==> src/rtl/imm_ext_pkg.sv <==
// Shared types for the immediate extension pipeline.
// IMM_EXT_TRUNC_CHECK_EN is handled in the users of this package.
package imm_ext_pkg;

    typedef enum logic [1:0] {
        IMM_ZERO = 2'd0,
        IMM_SIGN = 2'd1,
        IMM_LUI  = 2'd2,
        IMM_BR   = 2'd3
    } imm_mode_t;

    typedef logic [1:0] state_t;

    localparam state_t ST_EMPTY = 2'd0;
    localparam state_t ST_ONE   = 2'd1;
    localparam state_t ST_TWO   = 2'd2;

    localparam int BR_SHIFT = 2;

endpackage

==> src/rtl/imm_ext_core.sv <==
// Combinational immediate extension: zero, sign, upper-load, branch.
// IMM_EXT_TRUNC_CHECK_EN adds the trunc flag for lost significant bits.
module imm_ext_core
    import imm_ext_pkg::*;
#(
    parameter int IN_W  = 16,
    parameter int OUT_W = 32
) (
    input  imm_mode_t         mode,
    input  logic [IN_W-1:0]   imm,
    output logic [OUT_W-1:0]  result
`ifdef IMM_EXT_TRUNC_CHECK_EN
    ,
    output logic              trunc
`endif
);

    logic [OUT_W-1:0] zx_val;
    logic [OUT_W-1:0] sx_val;
    logic [OUT_W-1:0] lui_val;
    logic [OUT_W-1:0] br_val;

    assign zx_val  = OUT_W'(imm);
    assign sx_val  = OUT_W'($signed(imm));
    assign lui_val = OUT_W'((OUT_W+IN_W)'(imm) << IN_W);
    assign br_val  = OUT_W'((OUT_W+BR_SHIFT)'($signed(imm)) << BR_SHIFT);

    // Select the extended operand for the requested mode
    always_comb begin
        result = '0;
        unique case (1'b1)
            mode == IMM_ZERO: result = zx_val;
            mode == IMM_SIGN: result = sx_val;
            mode == IMM_LUI:  result = lui_val;
            mode == IMM_BR:   result = br_val;
            default:          result = '0;
        endcase
    end

`ifdef IMM_EXT_TRUNC_CHECK_EN
    // Bits shifted out above OUT_W, plus the kept MSB for the branch case
    logic [IN_W-1:0]     lui_hi;
    logic [BR_SHIFT:0]   br_top;

    assign lui_hi = IN_W'(((OUT_W+IN_W)'(imm) << IN_W) >> OUT_W);
    assign br_top = (BR_SHIFT+1)'(
        ((OUT_W+BR_SHIFT)'($signed(imm)) << BR_SHIFT) >> (OUT_W-1));

    // Flag results whose dropped high bits carried information
    always_comb begin
        trunc = 1'b0;
        unique case (1'b1)
            mode == IMM_LUI: trunc = |lui_hi;
            mode == IMM_BR:  trunc = !((br_top == '0) || (br_top == '1));
            default:         trunc = 1'b0;
        endcase
    end
`endif

endmodule

==> src/rtl/imm_ext_pipe.sv <==
// Registered immediate generator with valid/ready and a 2-entry skid buffer.
// IMM_EXT_TRUNC_CHECK_EN adds the out_trunc port and its registers.
module imm_ext_pipe
    import imm_ext_pkg::*;
#(
    parameter int IN_W  = 16,
    parameter int OUT_W = 32
) (
    input  logic              clk,
    input  logic              rst_n,
    input  logic              in_valid,
    output logic              in_ready,
    input  logic [1:0]        in_mode,
    input  logic [IN_W-1:0]   in_imm,
    output logic              out_valid,
    input  logic              out_ready,
    output logic [OUT_W-1:0]  out_imm,
    output logic [1:0]        out_mode
`ifdef IMM_EXT_TRUNC_CHECK_EN
    ,
    output logic              out_trunc
`endif
);

    state_t            state;
    logic [OUT_W-1:0]  res_imm;
    logic [OUT_W-1:0]  m_imm;
    logic [OUT_W-1:0]  s_imm;
    logic [1:0]        m_mode;
    logic [1:0]        s_mode;
    logic              in_xfer;
    logic              out_xfer;
`ifdef IMM_EXT_TRUNC_CHECK_EN
    logic              res_trunc;
    logic              m_trunc;
    logic              s_trunc;
`endif

    imm_ext_core #(
        .IN_W  (IN_W),
        .OUT_W (OUT_W)
    ) u_core (
        .mode   (imm_mode_t'(in_mode)),
        .imm    (in_imm),
        .result (res_imm)
`ifdef IMM_EXT_TRUNC_CHECK_EN
        ,
        .trunc  (res_trunc)
`endif
    );

    assign in_ready  = (state != ST_TWO);
    assign out_valid = (state != ST_EMPTY);
    assign in_xfer   = in_valid && in_ready;
    assign out_xfer  = out_valid && out_ready;
    assign out_imm   = m_imm;
    assign out_mode  = m_mode;
`ifdef IMM_EXT_TRUNC_CHECK_EN
    assign out_trunc = m_trunc;
`endif

    // Occupancy FSM: load M directly, park in S when M is stalled
    always_ff @(posedge clk or negedge rst_n) begin
        if (!rst_n) begin
            state   <= ST_EMPTY;
            m_imm   <= '0;
            m_mode  <= '0;
            s_imm   <= '0;
            s_mode  <= '0;
`ifdef IMM_EXT_TRUNC_CHECK_EN
            m_trunc <= 1'b0;
            s_trunc <= 1'b0;
`endif
        end else begin
            unique case (1'b1)
                state == ST_EMPTY: begin
                    if (in_xfer) begin
                        m_imm   <= res_imm;
                        m_mode  <= in_mode;
`ifdef IMM_EXT_TRUNC_CHECK_EN
                        m_trunc <= res_trunc;
`endif
                        state   <= ST_ONE;
                    end
                end
                state == ST_ONE: begin
                    if (in_xfer && out_xfer) begin
                        m_imm   <= res_imm;
                        m_mode  <= in_mode;
`ifdef IMM_EXT_TRUNC_CHECK_EN
                        m_trunc <= res_trunc;
`endif
                    end else if (in_xfer) begin
                        s_imm   <= res_imm;
                        s_mode  <= in_mode;
`ifdef IMM_EXT_TRUNC_CHECK_EN
                        s_trunc <= res_trunc;
`endif
                        state   <= ST_TWO;
                    end else if (out_xfer) begin
                        state   <= ST_EMPTY;
                    end
                end
                state == ST_TWO: begin
                    if (out_xfer) begin
                        m_imm   <= s_imm;
                        m_mode  <= s_mode;
`ifdef IMM_EXT_TRUNC_CHECK_EN
                        m_trunc <= s_trunc;
`endif
                        state   <= ST_ONE;
                    end
                end
                default: state <= ST_EMPTY;
            endcase
        end
    end

endmodule

==> config.mk <==
export PLATFORM = asap7
export DESIGN_NAME = imm_ext_pipe
export DESIGN_NICKNAME = d
export VERILOG_FILES = /design/src/rtl/imm_ext_pkg.sv /design/src/rtl/imm_ext_core.sv /design/src/rtl/imm_ext_pipe.sv
export SDC_FILE = /design/constraint.sdc
export NUM_CORES = 1
export LEC_CHECK = 0
export BUFFER_PORTS_ARGS = -buffer_cell BUFx2_ASAP7_75t_R
export CAP_MARGIN = 10
export CORE_MARGIN = 2
export CORE_UTILIZATION = 60
export CORNER = WC
export DETAILED_ROUTE_END_ITERATION = 8
export HOLD_SLACK_MARGIN = 5.0
export PLACE_DENSITY_LB_ADDON = 0.25
export SKIP_LAST_GASP = 1
export SLEW_MARGIN = 20
export SYNTH_ARGS = -nofsm -noshare
export SYNTH_HDL_FRONTEND = slang
export SYNTH_SLANG_ARGS = --single-unit
==> constraint.sdc <==
# times in ps, capacitances in fF
create_clock -name clk -period 595 [get_ports clk]
set_clock_uncertainty 20 [all_clocks]
set_input_delay 29.75 -clock clk [delete_from_list [all_inputs] [get_ports clk]]
set_output_delay 29.75 -clock clk [all_outputs]
set_load 1 [all_outputs]
==> asap7_excerpts/config.mk <==
# Excerpt of asap7/config.mk
# A value set with ?= is a default, which the design's own settings replace.
export DONT_USE_CELLS          = *x1p*_ASAP7* *xp*_ASAP7*
export DONT_USE_CELLS          += SDF* ICG*
export IO_PLACER_H             ?= M4
export IO_PLACER_V             ?= M5
export MIN_ROUTING_LAYER       ?= M2
export MIN_CLK_ROUTING_LAYER   ?= M4
export MAX_ROUTING_LAYER       ?= M7
==> asap7_excerpts/tech.lef <==
# Excerpt of asap7/lef/asap7_tech_1x_201209.lef
LAYER M2
  TYPE ROUTING ;
  DIRECTION HORIZONTAL ;
  WIDTH 0.018 ;
  PITCH 0.045 0.036 ;
END M2
LAYER M3
  TYPE ROUTING ;
  DIRECTION VERTICAL ;
  PITCH 0.036 ;
  WIDTH 0.018 ;
END M3
LAYER M4
  TYPE ROUTING ;
  DIRECTION HORIZONTAL ;
  PITCH 0.048 ;
  WIDTH 0.024 ;
END M4
LAYER M5
  TYPE ROUTING ;
  DIRECTION VERTICAL ;
  PITCH 0.048 ;
  WIDTH 0.024 ;
END M5
LAYER M6
  TYPE ROUTING ;
  DIRECTION HORIZONTAL ;
  PITCH 0.064 ;
  WIDTH 0.032 ;
END M6
LAYER M7
  TYPE ROUTING ;
  DIRECTION VERTICAL ;
  PITCH 0.064 ;
  WIDTH 0.032 ;
  TYPE ROUTING ;
  DIRECTION VERTICAL ;
END M7
# Excerpt of asap7/lef/asap7sc7p5t_28_R_1x_220121a.lef
SITE asap7sc7p5t
  CLASS CORE ;
  SIZE 0.054 BY 0.270 ;
END asap7sc7p5t
==> asap7_excerpts/setRC.tcl <==
# Excerpt of asap7/setRC.tcl
# Resistance in kohm and capacitance in fF, per um of wire. Final timing uses extracted values instead.
set_layer_rc -layer M2 -resistance 4.62311E-02 -capacitance 1.84542E-01
set_layer_rc -layer M3 -resistance 3.63251E-02 -capacitance 1.53955E-01
set_layer_rc -layer M4 -resistance 2.03083E-02 -capacitance 1.89434E-01
set_layer_rc -layer M5 -resistance 1.93005E-02 -capacitance 1.71593E-01
set_layer_rc -layer M6 -resistance 1.18619E-02 -capacitance 1.76146E-01
set_layer_rc -layer M7 -resistance 1.25311E-02 -capacitance 1.47030E-01
set_wire_rc -signal -resistance 3.23151E-02 -capacitance 1.73323E-01
set_wire_rc -clock -resistance 5.13971E-02 -capacitance 1.44549E-01
==> asap7_excerpts/cells.lib <==
/* Excerpt of the cell library that the flow read, with its values unchanged. Cells: for some kinds
   of gate, the type with the most instances after synthesis of run 1. It also covers part of the
   worst setup path after layout of run 1. Some of that path's arcs have their delay table, in full.
   Units and nominal conditions, the same in each file, are given once. Other cells, attributes and
   tables are omitted. */
/* asap7/lib/NLDM/asap7sc7p5t_AO_RVT_SS_nldm_211120.lib.gz */
library (asap7sc7p5t_AO_RVT_SS_nldm_211120) {
  delay_model : table_lookup;
  capacitive_load_unit (1,ff);
  leakage_power_unit : "1pW";
  time_unit : "1ps";
  voltage_unit : "1V";
  nom_temperature : 100;
  nom_voltage : 0.63;
  operating_conditions (PVT_0P63V_100C) {
    process : 1;
    temperature : 100;
    voltage : 0.63;
  }
  cell (AOI21x1_ASAP7_75t_R) {
    area : 0.11664;
    leakage_power () {
      value : 1808.77;
    }
    pin (Y) {
      direction : output;
      function : "(!A1 * !B) + (!A2 * !B)";
    }
    pin (A1) {
      direction : input;
      capacitance : 1.02945;
    }
    pin (A2) {
      direction : input;
      capacitance : 0.885352;
    }
    pin (B) {
      direction : input;
      capacitance : 1.06635;
    }
  }
}
/* asap7/lib/NLDM/asap7sc7p5t_INVBUF_RVT_SS_nldm_220122.lib.gz */
library (asap7sc7p5t_INVBUF_RVT_SS_nldm_211120) {
  lu_table_template (delay_template_7x7_x1) {
    variable_1 : input_net_transition;
    variable_2 : total_output_net_capacitance;
  }
  cell (INVx1_ASAP7_75t_R) {
    area : 0.04374;
    leakage_power () {
      value : 707.158;
    }
    pin (Y) {
      direction : output;
      function : "!A";
    }
    pin (A) {
      direction : input;
      capacitance : 0.578766;
    }
  }
  cell (INVx2_ASAP7_75t_R) {
    area : 0.05832;
    pin (Y) {
      direction : output;
      function : "!A";
      timing () {
        related_pin : "A";
        timing_sense : negative_unate;
        timing_type : combinational;
        cell_rise (delay_template_7x7_x1) {
          index_1 ("5, 10, 20, 40, 80, 160, 320");
          index_2 ("1.44, 2.88, 5.76, 11.52, 23.04, 46.08, 92.16");
          values ( \
            "9.24584, 13.9292, 23.2217, 41.7422, 78.5059, 152.194, 299.513", \
            "10.9434, 15.7006, 24.985, 43.476, 80.2601, 153.899, 301.223", \
            "14.43, 19.3887, 28.6687, 47.0249, 83.9176, 157.628, 304.745", \
            "19.1038, 26.0429, 36.1645, 54.5015, 91.3986, 164.954, 312.827", \
            "25.2373, 34.8508, 49.1032, 69.9361, 106.631, 179.957, 326.987", \
            "33.0349, 46.119, 65.9546, 95.3076, 137.415, 210.504, 357.275", \
            "42.7588, 60.8245, 88.3944, 128.872, 187.182, 271.311, 419" \
          );
        }
      }
    }
    pin (A) {
      direction : input;
      capacitance : 1.10936;
    }
  }
}
/* asap7/lib/NLDM/asap7sc7p5t_SEQ_RVT_SS_nldm_220123.lib */
library (asap7sc7p5t_SEQ_RVT_SS_nldm_220123) {
  lu_table_template (delay_template_7x7) {
    variable_1 : input_net_transition;
    variable_2 : total_output_net_capacitance;
  }
  cell (DFFASRHQNx1_ASAP7_75t_R) {
    area : 0.37908;
    leakage_power () {
      value : 4004.39;
    }
    pin (QN) {
      direction : output;
      function : "IQN";
      timing () {
        related_pin : "CLK";
        timing_sense : non_unate;
        timing_type : rising_edge;
        cell_fall (delay_template_7x7) {
          index_1 ("5, 10, 20, 40, 80, 160, 320");
          index_2 ("0.72, 1.44, 2.88, 5.76, 11.52, 23.04, 46.08");
          values ( \
            "80.3453, 89.6984, 103.894, 124.444, 157.11, 215.258, 327.35", \
            "82.1774, 91.5516, 105.75, 126.286, 158.988, 217.08, 329.112", \
            "85.879, 95.2297, 109.433, 129.978, 162.66, 220.817, 332.963", \
            "92.7843, 102.134, 116.347, 136.878, 169.595, 227.733, 339.94", \
            "103.8, 113.186, 127.4, 147.952, 180.674, 238.76, 350.848", \
            "119.48, 128.851, 143.06, 163.615, 196.357, 254.443, 366.515", \
            "141.763, 151.05, 165.217, 185.76, 218.484, 276.574, 388.898" \
          );
        }
      }
    }
    pin (CLK) {
      direction : input;
      capacitance : 0.433982;
    }
    pin (D) {
      direction : input;
      capacitance : 0.527811;
    }
    pin (RESETN) {
      direction : input;
      capacitance : 0.704025;
    }
    pin (SETN) {
      direction : input;
      capacitance : 1.02641;
    }
    ff (IQN,IQNN) {
      clear : "!SETN";
      clocked_on : "CLK";
      next_state : "!D";
      preset : "!RESETN";
    }
  }
}
/* asap7/lib/NLDM/asap7sc7p5t_SIMPLE_RVT_SS_nldm_211120.lib.gz */
library (asap7sc7p5t_SIMPLE_RVT_SS_nldm_211120) {
  cell (AND3x1_ASAP7_75t_R) {
    area : 0.08748;
    leakage_power () {
      value : 1507.8;
    }
    pin (Y) {
      direction : output;
      function : "(A * B * C)";
    }
    pin (A) {
      direction : input;
      capacitance : 0.548668;
    }
    pin (B) {
      direction : input;
      capacitance : 0.511133;
    }
    pin (C) {
      direction : input;
      capacitance : 0.510343;
    }
  }
}
# ---- Yosys cells after proc, flatten, opt, wreduce, memory -nomap -nowiden
# Index checks and enable logic that the tools add are counted.
dict set report word_totals {
  out_inout_bits 36
  in_bits 22
  reg_bits 70
  elab_cells 42
}
dict set report classes {
  eq_ne 11
  n_reduce_logical 10
  mux 15
  bitwise 1
}
# op n
set ops {}
lappend ops {{$pmux 32 s4} 1}
lappend ops {{$mux 32} 3}
lappend ops {{$pmux 32 s3} 1}
lappend ops {{$mux 2} 8}
lappend ops {{$pmux 2 s3} 2}
lappend ops {{$ne 2x2->1 const B} 4}
lappend ops {{$reduce_and 4->1} 2}
lappend ops {{$eq 2x2->1 const B} 3}
lappend ops {{$eq 2x1->1 const B} 2}
lappend ops {{$logic_not 2->1} 2}
lappend ops {{$logic_and 1x1->1} 3}
lappend ops {{$ne 3x3->1 const B} 1}
lappend ops {{$reduce_and 3->1} 1}
lappend ops {{$reduce_bool 3->1} 1}
lappend ops {{$ne 2x1->1 const B} 1}
lappend ops {{$reduce_bool 2->1} 1}
lappend ops {{$not 1->1} 1}

# ---- Longest topological paths before layout
# Gate-level depths: netlist of run 1.
dict set report depth {
  depth_word 6
  ltp_mapped 7
}

# ---- By module
# Synthesis of run 1 repeated with hierarchy kept, for this count alone.
dict set report unflattened {
  hier_cells 439
  area_unflattened_um2 66.587
}
# module instances cells_per_inst area_per_inst_um2
set modules_own_cells {}
lappend modules_own_cells {imm_ext_pipe 1 396 61.717}
lappend modules_own_cells {imm_ext_core 1 43 4.870}

# ---- Worst setup path after synthesis of run 1
# OpenSTA, ideal clock, no wires.
dict set report synth_path {
  path_kind {reg-to-reg}
  startpoint {register state[1]}
  endpoint {register m_imm[23] (netlist: out_imm[23])}
  n_path_buf 1
  arrival_ps 332.4
  required_ps 541.0
  setup_ps 34.0
  path_stages_with_launch 6
  slack_ps 208.6
  cell_sequence {DFFASRHQNx1 -> AND2x4 -> AOI21x1 -> BUFx2 -> OA211x2 -> AO21x2}
}
dict set report synth_between {
  elab_chain_cells 5
  word_cells_on_any_way 14
}
# element line_no
set synth_lines {}
lappend synth_lines {{start, declared} imm_ext_pipe.sv:25} ;# state_t state;
lappend synth_lines {{start signal, assigned} imm_ext_pipe.sv:65} ;# state <= ST_EMPTY;
lappend synth_lines {{start signal, assigned} imm_ext_pipe.sv:83} ;# state <= ST_ONE;
lappend synth_lines {{start signal, assigned} imm_ext_pipe.sv:99} ;# state <= ST_TWO;
lappend synth_lines {{$ne 2x2->1 or $reduce_bool 2->1 (tied branches)} {imm_ext_pipe.sv:52, imm_ext_pipe.sv:53}}
lappend synth_lines {{$logic_and 1x1->1, on equally long branches} {imm_ext_pipe.sv:54, imm_ext_pipe.sv:55}}
lappend synth_lines {{$logic_and 1x1->1} imm_ext_pipe.sv:87} ;# if (in_xfer && out_xfer) begin
lappend synth_lines {{$ne 2x1->1 (no line)} n/a}
lappend synth_lines {{$reduce_and 4->1 (no line)} n/a}
lappend synth_lines {{end signal, assigned} imm_ext_pipe.sv:78} ;# m_imm <= res_imm;
lappend synth_lines {{end signal, assigned} imm_ext_pipe.sv:88} ;# m_imm <= res_imm;
lappend synth_lines {{end signal, assigned} imm_ext_pipe.sv:106} ;# m_imm <= s_imm;
lappend synth_lines {{end, declared} imm_ext_pipe.sv:27} ;# logic [OUT_W-1:0] m_imm;
# Several ways; a longest one is shown, not always the timed one.
# A chain may end at the register's enable or synchronous reset.

# ---- Worst setup path after layout of run 1
dict set report layout_path {
  startpoint {register state[1]}
  endpoint {output port in_ready}
}
dict set report layout_between {
  elab_chain_cells 1
}
# element line_no
set layout_lines {}
lappend layout_lines {{$ne 2x2->1} imm_ext_pipe.sv:52} ;# assign in_ready = (state != ST_TWO);
lappend layout_lines {{end, declared} imm_ext_pipe.sv:12} ;# output logic in_ready,
# Every way passes these cells.

# ---- Cells and area after synthesis of run 1, for the excerpt's cell types
# cell n area_um2
set synth_cell_usage {}
lappend synth_cell_usage {DFFASRHQNx1 70 26.536}
lappend synth_cell_usage {INVx1 57 2.493}
lappend synth_cell_usage {AOI21x1 44 5.132}
lappend synth_cell_usage {AND3x1 36 3.149}
lappend synth_cell_usage {INVx2 2 0.117}
lappend synth_cell_usage {{other types (20)} 201 20.470}
lappend synth_cell_usage {total 410 57.897}

# ---- Cell delays on the worst setup path of the routed design of run 1
# Extracted parasitics: loads include the wires, and delays are computed at the effective capacitance, not at the whole load.
dict set report layout_launch {
  path_kind {reg-to-output}
  launch_clk_at_ps 95.4
}
# cell pins edges wire_delay_in_ps input_slew_ps fanout load_fF arc_delay_ps
set layout_path_arcs {}
lappend layout_path_arcs {DFFASRHQNx1 {CLK -> QN} {rise -> fall} 0.0 48.5 5 4.58 130.5}
lappend layout_path_arcs {INVx2 {A -> Y} {fall -> rise} 0.5 80.0 2 1.62 26.4}
lappend layout_path_arcs {BUFx2 {A -> Y} {rise -> rise} 0.1 32.4 22 15.82 80.4}
lappend layout_path_arcs {AND2x2 {B -> Y} {rise -> rise} 1.4 123.7 2 1.69 56.3}
lappend layout_path_arcs {INVx2 {A -> Y} {rise -> fall} 0.1 23.6 21 15.43 45.3}
lappend layout_path_arcs {BUFx2 {A -> Y} {fall -> fall} 4.3 88.9 1 1.61 53.2}
dict set report layout_path_end {
  arrival_ps 494.1
  required_ps 545.2
  slack_ps 51.1
}

==> flow_summary.toml, run 1 <==
[outcome]
status = "completed"

[cts]
insertion_delay_ps = 97
h-tree-depth = 3
clkTransAtPathRegs_ps = 48
cts_tree = "built"
cts_root_buffer = "BUFx2"
cts_made_buffers = 9
cts_buffer_depth = 2
cts_setup_buffers = 0
holdBufCountCts = 63
cts_sinks = 70

[grt]
grt_pass1_vias = 4310
overflow = 0
grt_use_total_pct = 8.70
grt_first_pass_wirelength_mm = 2.20
grt_max_degree = 55

[setup_path]
reg2regPathDepth = 5
end_kind = "output port"
rr_startpoint = "state[1]"
worstPathArrival_ps = 494
path_max_fanout = 22
required_ps = 545
cp-startpoint = "state[1]"
critPathTopFamily = "buffers and inverters"
crit_buf_inv = 4
cpPeakStageDelay_ps = 130
path_depth = 5
start_kind = "register"
worstPathCellList = "INVx2, BUFx2, AND2x2, INVx2, BUFx2"
path_class = "register to output port"
cpMaxStageDelayCell = "DFFASRHQNx1"

[timing]
report.final.setup_viol = 0
tightest_slew_ps = 248
slew_violations = 0
max-slew-margin-rel_pct = 22.6
fin_setup_tns_ps = 0
min_period_ps = 544
hold_violations = 0
rsz0062_at_grt = "false"
fin_crit_sh_pct = 91.4
fmax_mhz = 1840

[floorplanning]
die_w_um = 13.8
fp.dieH_um = 13.8
start_util_pct = 63.0
coreArea_um2 = 91.9
row_count = 35
dieArea_um2 = 191
ios = 58

[routing]
drc = 0
postRouteAntennaNets = 0
wl_per_cell_um = 2.10
first_iter_violations = 147
vias_per_cell = 7.17
first_pass_iters = 4
vias = 4731
routed_wl_mm = 1.39

[finish]
fin_cells = 660
nets = 609
antenna_cells = 0
areaGrowthSynthToFinish_pct = 23.4
drive_gt1_share_pct = 38.6

[placement]
placed_cells = 580
portBuffers = 57
gp_congestion = 0.566
dp_hpwl_um = 916

[synthesis]
synth-seq-cells = 70
synthTopCellsByArea = "DFFASRHQNx1 (46%), AOI21x1 (8.9%), AOI22x1 (7.1%), OA211x2 (6.8%), AND3x1 (5.4%)"
synthFlopType = "DFFASRHQNx1"
yosysUniqueCellTypes = 25
synth_largest_area_cell = "DFFASRHQNx1"
syn_inst = 410
synth_top_area_share_pct = 45.8
yosysMostFrequentCell = "DFFASRHQNx1"
syn_area_per_cell_um2 = 0.141
ys_seq_area_share_pct = 45.8
syn-cell-area_um2 = 57.9
ys_warn_count = 1
synth_async_sr_flop_share_pct = 100
synth_common_cells = "DFFASRHQNx1 (70), INVx1 (57), AOI21x1 (44), AND3x1 (36), OA211x2 (34)"

[min_path]
min-delay-start = "in_imm[15]"
whs_path_depth = 5
holdCritPathClass = "input pin to register"

[run]
cap_violations = 0

[pwr]
power_density_nw_per_um2 = 5710
p_leak_nw = 681
peakVddDrop_v = 0.00186
==> power by group <==
group          internal [mW]  leakage [nW]  switching [mW]
logic                 0.0763           485          0.0768
registers              0.161           172          0.0262
clock network         0.0318          23.6          0.0352
==> cell type report <==
| cell class | count | area (µm²) |
|---|---|---|
| Tap cell | 70 | 2.04 |
| Clock buffer | 14 | 1.46 |
| Multi-Input combinational cell | 242 | 25.6 |
| Tie cell | 70 | 3.06 |
| Timing Repair Buffer | 134 | 10.0 |
| Inverter | 60 | 2.71 |
| Fill cell | 456 | 20.4 |
| Sequential cell | 70 | 26.5 |
==> placed cells by master (no fill, tap or decap) <==
cell type	Yosys	final
BUFx3	9	1
INVx2	2	3
AND3x1	36	36
NAND2x1	5	5
AO22x1	1	1
AO221x1	1	1
OA211x2	34	34
AOI21x1	44	44
DFFASRHQNx1	70	70
AO21x2	15	15
INVx4	1	1
OR3x1	15	15
OAI22x1	1	1
AOI22x1	28	28
TIEHIx1	1	70
BUFx6f	1	2
BUFx8	0	4
AND2x2	22	22
AO21x1	32	32
OAI21x1	2	2
BUFx10	0	1
INVx1	57	56
AND2x4	1	1
OA21x2	4	4
NOR2x1	1	1
BUFx2	25	140
==> per-stage QoR <==
stage | instance area (µm²) | util [%] | hold slack, ps | power (mW) | setup slack [ps]
after detailed placement | 65.1 | 70.9 | 63.7 | 0.337 | 114
after CTS | 71.3 | 77.6 | 8.55 | 0.407 | 61.6
final | 71.5 | 77.8 | 16.0 | 0.408 | 51.1
after global placement | 65.1 | 70.9 | 62.2 | 0.334 | 114
after global routing | 71.5 | 77.8 | 7.54 | 0.423 | 33.0
after floorplan | 60.9 | - | -18.5 | 0.298 | 209
==> path summary, 6_finish.rpt <==
check                                    to  slack, ps
worst max register to register  out_mode[0]         97
min in group asynchronous       out_imm[21]         30
worst min register to register    s_imm[14]         63
worst max-delay path               in_ready         51
worst min-delay path              s_imm[31]         16
max in group asynchronous          s_imm[5]        467
==> flip-flops by register name, indices dropped and copies added, names as in the netlist <==
name,flops
state,2
s_imm,32
out_imm,32
s_mode,2
out_mode,2
==> worst min-delay path: cells and delay by family <==
kind | cells | cell delay [ps]
simple gates | 1 | 23
compound gates | 2 | 54
buf+inv | 2 | 54
==> kinds of logic after synthesis <==
group	after synthesis	share of synthesized area (%)
AOI/OAI and AO/OA	162	32.1
buffers and inverters	97	9.82
DFF	70	45.8
other	1	0.0755
and+or+nand+nor	80	12.2
==> routing by layer <==
metal	vias to the layer above	track usage (%)	wire (µm)
M7	-	0	0
M6	0	0	0
M5	0	2.61	52
M4	66	3.18	207
M3	448	18.0	700
M2	2521	18.6	426
M1	1696	-	-
No activity file was read; power rests on OpenSTA's default activity.
==> inputs of run 2 (changes only) <==
--- a/config.mk
+++ b/config.mk
@@ -5,7 +5,7 @@
 export SDC_FILE = /design/constraint.sdc
 export NUM_CORES = 1
 export LEC_CHECK = 0
-export BUFFER_PORTS_ARGS = -buffer_cell BUFx2_ASAP7_75t_R
+export BUFFER_PORTS_ARGS = -buffer_cell BUFx3_ASAP7_75t_R
 export CAP_MARGIN = 10
 export CORE_MARGIN = 2
 export CORE_UTILIZATION = 60
==> run 2 against run 1 <==
Effect of this change: clock power grew 9.5%; total power grew 3.4%; via count shrank 1.1%; worst hold slack lost 1.9 ps.
==> flow_summary.toml, run 2 (synthesized netlist as in run 1, its figures left out) <==
[setup_path]
worstPathArrival_ps = 474
end_kind = "output port"
required_ps = 545
path_class = "register to output port"
r2r_setup_slack_ps = 74
rr_startpoint = "state[0]"
cp-startpoint = "state[1]"
path_max_fanout = 23
reg2regPathDepth = 5
start_kind = "register"

[grt]
grt_max_degree = 37
grt_pass1_vias = 4298
grt_use_total_pct = 8.73
grt_first_pass_wirelength_mm = 2.22
overflow = 0

[finish]
nFillCells = 467
multi_input_area_um2 = 25.6
regArea_um2 = 26.5
nets = 606
final_common_cell = "BUFx2"
areaGrowthSynthToFinish_pct = 25.3
drive_gt1_share_pct = 38.5
layout_common_cells = "BUFx2 (79), DFFASRHQNx1 (70), TIEHIx1 (70), BUFx3 (59), INVx1 (56)"
postLayoutCoreUtil_pct = 79.0
antenna_cells = 0

[cts]
cts_root_buffer = "BUFx2"
cts_buffer_depth = 2
cts_made_buffers = 9
h-tree-depth = 3
cts_tree = "built"
insertion_delay_ps = 96
cts_resized = 0
cts_sinks = 70
clkTransAtPathRegs_ps = 51

[placement]
dp_hpwl_um = 944
gp_congestion = 0.608
portBuffers = 57

[floorplanning]
row_count = 35
die_w_um = 13.8
coreArea_um2 = 91.9
dieArea_um2 = 191
ios = 58
start_util_pct = 63.0
fp.dieH_um = 13.8

[timing]
report.final.setup_viol = 0
slew_violations = 0
min_period_ps = 523
fmax_mhz = 1910
tightest_slew_ps = 207
rsz0062_at_grt = "false"
fin_crit_sh_pct = 88.0
hold_violations = 0
max-slew-margin-rel_pct = 35.5
fin_setup_tns_ps = 0

[routing]
routed_wl_mm = 1.36
postRouteAntennaNets = 0
first_pass_iters = 4
vias = 4678
drc = 0
wl_per_cell_um = 2.07
vias_per_cell = 7.10
first_iter_violations = 142

[pwr]
p_leak_nw = 716
power_density_nw_per_um2 = 5820
peakVddDrop_v = 0.00226

[run]
cap_violations = 0

[min_path]
whs_path_depth = 5
min-delay-start = "in_imm[15]"
holdCritPathClass = "input pin to register"

[outcome]
status = "completed"
[run 2: cell count changes in the layout (fill, tap and decap cells not counted), sizes merged]
cell / previous run / this run
INV: 60 / 61
BUF: 148 / 146
[run 2: worst paths after layout]
path	to
min in group asynchronous	out_imm[9]
max in group asynchronous	s_imm[1]
max	in_ready
min reg2reg	s_imm[4]
min	s_imm[31]
max reg2reg	s_imm[2]
[run 2: critical path: stages, from the launching register on]
cell	delay, ps
DFFASRHQNx1	132
INVx2	84
AND2x2	58
INVx2	47
BUFx3	49
[run 2: area by class of cell]
| class | count | share of cell area, % |
|---|---|---|
| tie | 70 | 4.22 |
| multi-input combinational | 242 | 35.3 |
| sequential | 70 | 36.6 |
| inverter | 60 | 3.74 |
| tap | 70 | 2.81 |
| timing repair buffer | 131 | 15.0 |
| clock buffer | 15 | 2.19 |
| clock inverter | 1 | 0.121 |
[run 2: per-stage QoR]
step	cells	total power [mW]	hold WS [ps]	cell area (µm²)	setup WS [ps]
after floorplan	479	0.298	-18.5	60.9	209
after global placement	579	0.341	62.9	65.9	114
after detailed placement	581	0.346	27.6	66.4	99.6
after CTS	658	0.422	5.92	72.5	78.1
after global routing	659	0.438	7.39	72.6	55.9
final	659	0.422	14.1	72.6	71.6
[run 2: what timing repair did]
| action | in CTS | in global routing |
|---|---|---|
| hold endpoints to repair | 122 | 4 |
| hold buffers | 61 | 1 |
| setup buffers | 0 | 0 |
[run 2: power breakdown]
part / leakage [nW] / internal (mW) / switching, mW / total, mW
sequential: 172 / 0.161 / 0.0265 / 0.188
clock: 27.8 / 0.0360 / 0.0375 / 0.0735
combinational: 516 / 0.0840 / 0.0764 / 0.161
total: 716 / 0.281 / 0.140 / 0.422
[run 2: layer usage]
metal	global-route usage, %	wire length (µm)	vias up
M1	-	-	1692
M5	2.25	46	2
M4	2.90	172	57
M6	0	0	2
M2	18.3	420	2511
M3	18.8	720	414
M7	0.119	1	-
==> inputs of run 3 (changes only) <==
--- a/config.mk
+++ b/config.mk
@@ -5,10 +5,11 @@
 export SDC_FILE = /design/constraint.sdc
 export NUM_CORES = 1
 export LEC_CHECK = 0
+export ABC_AREA = 1
 export BUFFER_PORTS_ARGS = -buffer_cell BUFx3_ASAP7_75t_R
 export CAP_MARGIN = 10
 export CORE_MARGIN = 2
-export CORE_UTILIZATION = 60
+export CORE_UTILIZATION = 45
 export CORNER = WC
 export DETAILED_ROUTE_END_ITERATION = 8
 export HOLD_SLACK_MARGIN = 5.0
==> run 3 against run 2 <==
Effect of this change: core utilization is 21 points lower; non-clock buffer count is 14 lower; sequential power is 14% higher; global-route usage is 2.2 points lower; critical path type is now register to register.
==> flow_summary.toml, run 3 <==
[pwr]
power_density_nw_per_um2 = 7620
p_leak_nw = 678
peakVddDrop_v = 0.00258
finalPower_uw = 579

[routing]
drc = 0
wl_m2_um = 471
vias_per_cell = 6.12
routed-wl-m3_um = 619
first_pass_iters = 3
wl_m4_um = 116
wl_per_cell_um = 1.76
first_iter_violations = 93
postRouteAntennaNets = 0
vias = 4373
routed_wl_mm = 1.26

[floorplanning]
fp.dieH_um = 15.7
die_w_um = 15.7
ios = 58
dieArea_um2 = 247
coreArea_um2 = 132
start_util_pct = 46.8
row_count = 42

[grt]
overflow = 0
grt_use_total_pct = 6.53
grt_first_pass_wirelength_mm = 2.07
grt_max_degree = 63
grt_pass1_vias = 4237

[synthesis]
synth_top_area_share_pct = 43.0
synth-seq-cells = 70
syn_inst = 459
ys_seq_area_share_pct = 43.0
synthTopCellsByArea = "DFFASRHQNx1 (43%), OAI21x1 (19%), NAND2x1 (12%), NOR2x1 (9.2%), AO21x1 (5.0%)"
synth_common_cells = "OAI21x1 (103), NAND2x1 (87), DFFASRHQNx1 (70), NOR2x1 (65), INVx1 (57)"
synth_async_sr_flop_share_pct = 100
syn-cell-area_um2 = 61.7
synth_largest_area_cell = "DFFASRHQNx1"
yosysUniqueCellTypes = 18
yosysMostFrequentCell = "OAI21x1"
syn_area_per_cell_um2 = 0.134
synthFlopType = "DFFASRHQNx1"
ys_warn_count = 1

[cts]
cts_root_buffer = "BUFx4"
cts_buffer_depth = 2
insertion_delay_ps = 92
cts_setup_buffers = 0
clkTransAtPathRegs_ps = 33
cts_sinks = 70
cts_made_buffers = 9
holdBufCountCts = 49
h-tree-depth = 3
cts_tree = "built"

[finish]
regArea_um2 = 26.5
multi_input_area_um2 = 29.5
fin_cells = 715
drive_gt1_share_pct = 22.3
nFillCells = 732
final_common_cell = "OAI21x1"
antenna_cells = 0
layout_common_cells = "OAI21x1 (103), NAND2x1 (87), DFFASRHQNx1 (70), TIEHIx1 (70), NOR2x1 (65)"
areaGrowthSynthToFinish_pct = 23.1
nets = 648

[min_path]
holdCritPathClass = "input pin to register"
min-delay-start = "in_imm[6]"

[placement]
portBuffers = 57
placed_cells = 649
pre_cts_ws_ps = 110
dp_hpwl_um = 916
gp_congestion = 0.568

[run]
cap_violations = 0

[setup_path]
rr_startpoint = "state[1]"
cpPeakStageDelay_ps = 157
worstPathArrival_ps = 529
critPathCapture = "out_imm[9]"
end_kind = "register"
critPathTopFamily = "flip-flops"
cp-startpoint = "state[1]"
crit_buf_inv = 2
r2r-end = "out_imm[9]"
cpMaxStageDelayCell = "DFFASRHQNx1"
r2r_setup_slack_ps = 106
worstPathCellList = "INVx5, NAND2x2, AOI21x1, BUFx3, NAND2x1, OAI21x1"
path_class = "register to register"
reg2regPathDepth = 6
path_depth = 6
required_ps = 634
start_kind = "register"
path_max_fanout = 16

[timing]
fmax_mhz = 2040
report.final.setup_viol = 0
fin_setup_tns_ps = 0
hold_violations = 0
layout_setup_ws_ps = 106
rsz0062_at_grt = "false"
min_period_ps = 489
tightest_slew_ps = 240
slew_violations = 0
fin_hold_ws_ps = 7.95
max-slew-margin-rel_pct = 25.0
fin_crit_sh_pct = 82.2

[outcome]
status = "completed"
## run 3: per-layer routing
layer | global-route usage (%) | share of wire [%] | vias up
M3 | 13.2 | 49 | 206
M5 | 2.49 | 4.2 | 0
M4 | 2.43 | 9.2 | 49
M7 | 0 | 0 | -
M2 | 13.7 | 37 | 2421
M6 | 0 | 0 | 0
M1 | - | - | 1697
## run 3: layout make-up
class	instances	area share, %
clock buffer	15	2.67
clock inverter	1	0.0960
inverter	59	3.50
multi-input combinational	299	38.9
sequential	70	35.0
tap	84	3.23
tie	70	4.03
timing repair buffer	117	12.7
## run 3: stage by stage
stage | cell area [µm²] | utilization (%)
final | 75.9 | 57.7
after floorplan | 64.7 | -
after global placement | 70.1 | 53.2
after global routing | 75.9 | 57.7
after detailed placement | 70.1 | 53.2
after CTS | 75.8 | 57.6
## run 3: worst min path at each step
stage / to / slack, ps / cells past startpoint
after global placement: s_mode[0] / 58 / 2
after floorplan: out_imm[0] / -18 / 0
after detailed placement: s_mode[0] / 59 / 2
after CTS: out_imm[1] / 5 / 6
after global routing: out_imm[1] / 6 / 6
final: s_imm[6] / 8 / 5
## run 3: cells by family after synthesis
group	after synthesis	synth area share (%)
DFF	70	43.0
buffers and inverters	89	9.03
and+or+nand+nor	156	22.5
other	1	0.0709
AOI/OAI and AO/OA	143	25.3
## run 3: tightest hold or removal path: cells and delay by family
kind / cells / cell delay [ps]
AOI/OAI and AO/OA: 2 / 45
and+or+nand+nor: 1 / 19
buffers and inverters: 2 / 51
## run 3: where the power goes
group	total, mW	internal, mW	switching, mW	leakage (nW)
clock network	0.0876	0.0503	0.0373	37.6
logic	0.276	0.120	0.155	485
registers	0.215	0.182	0.0336	155
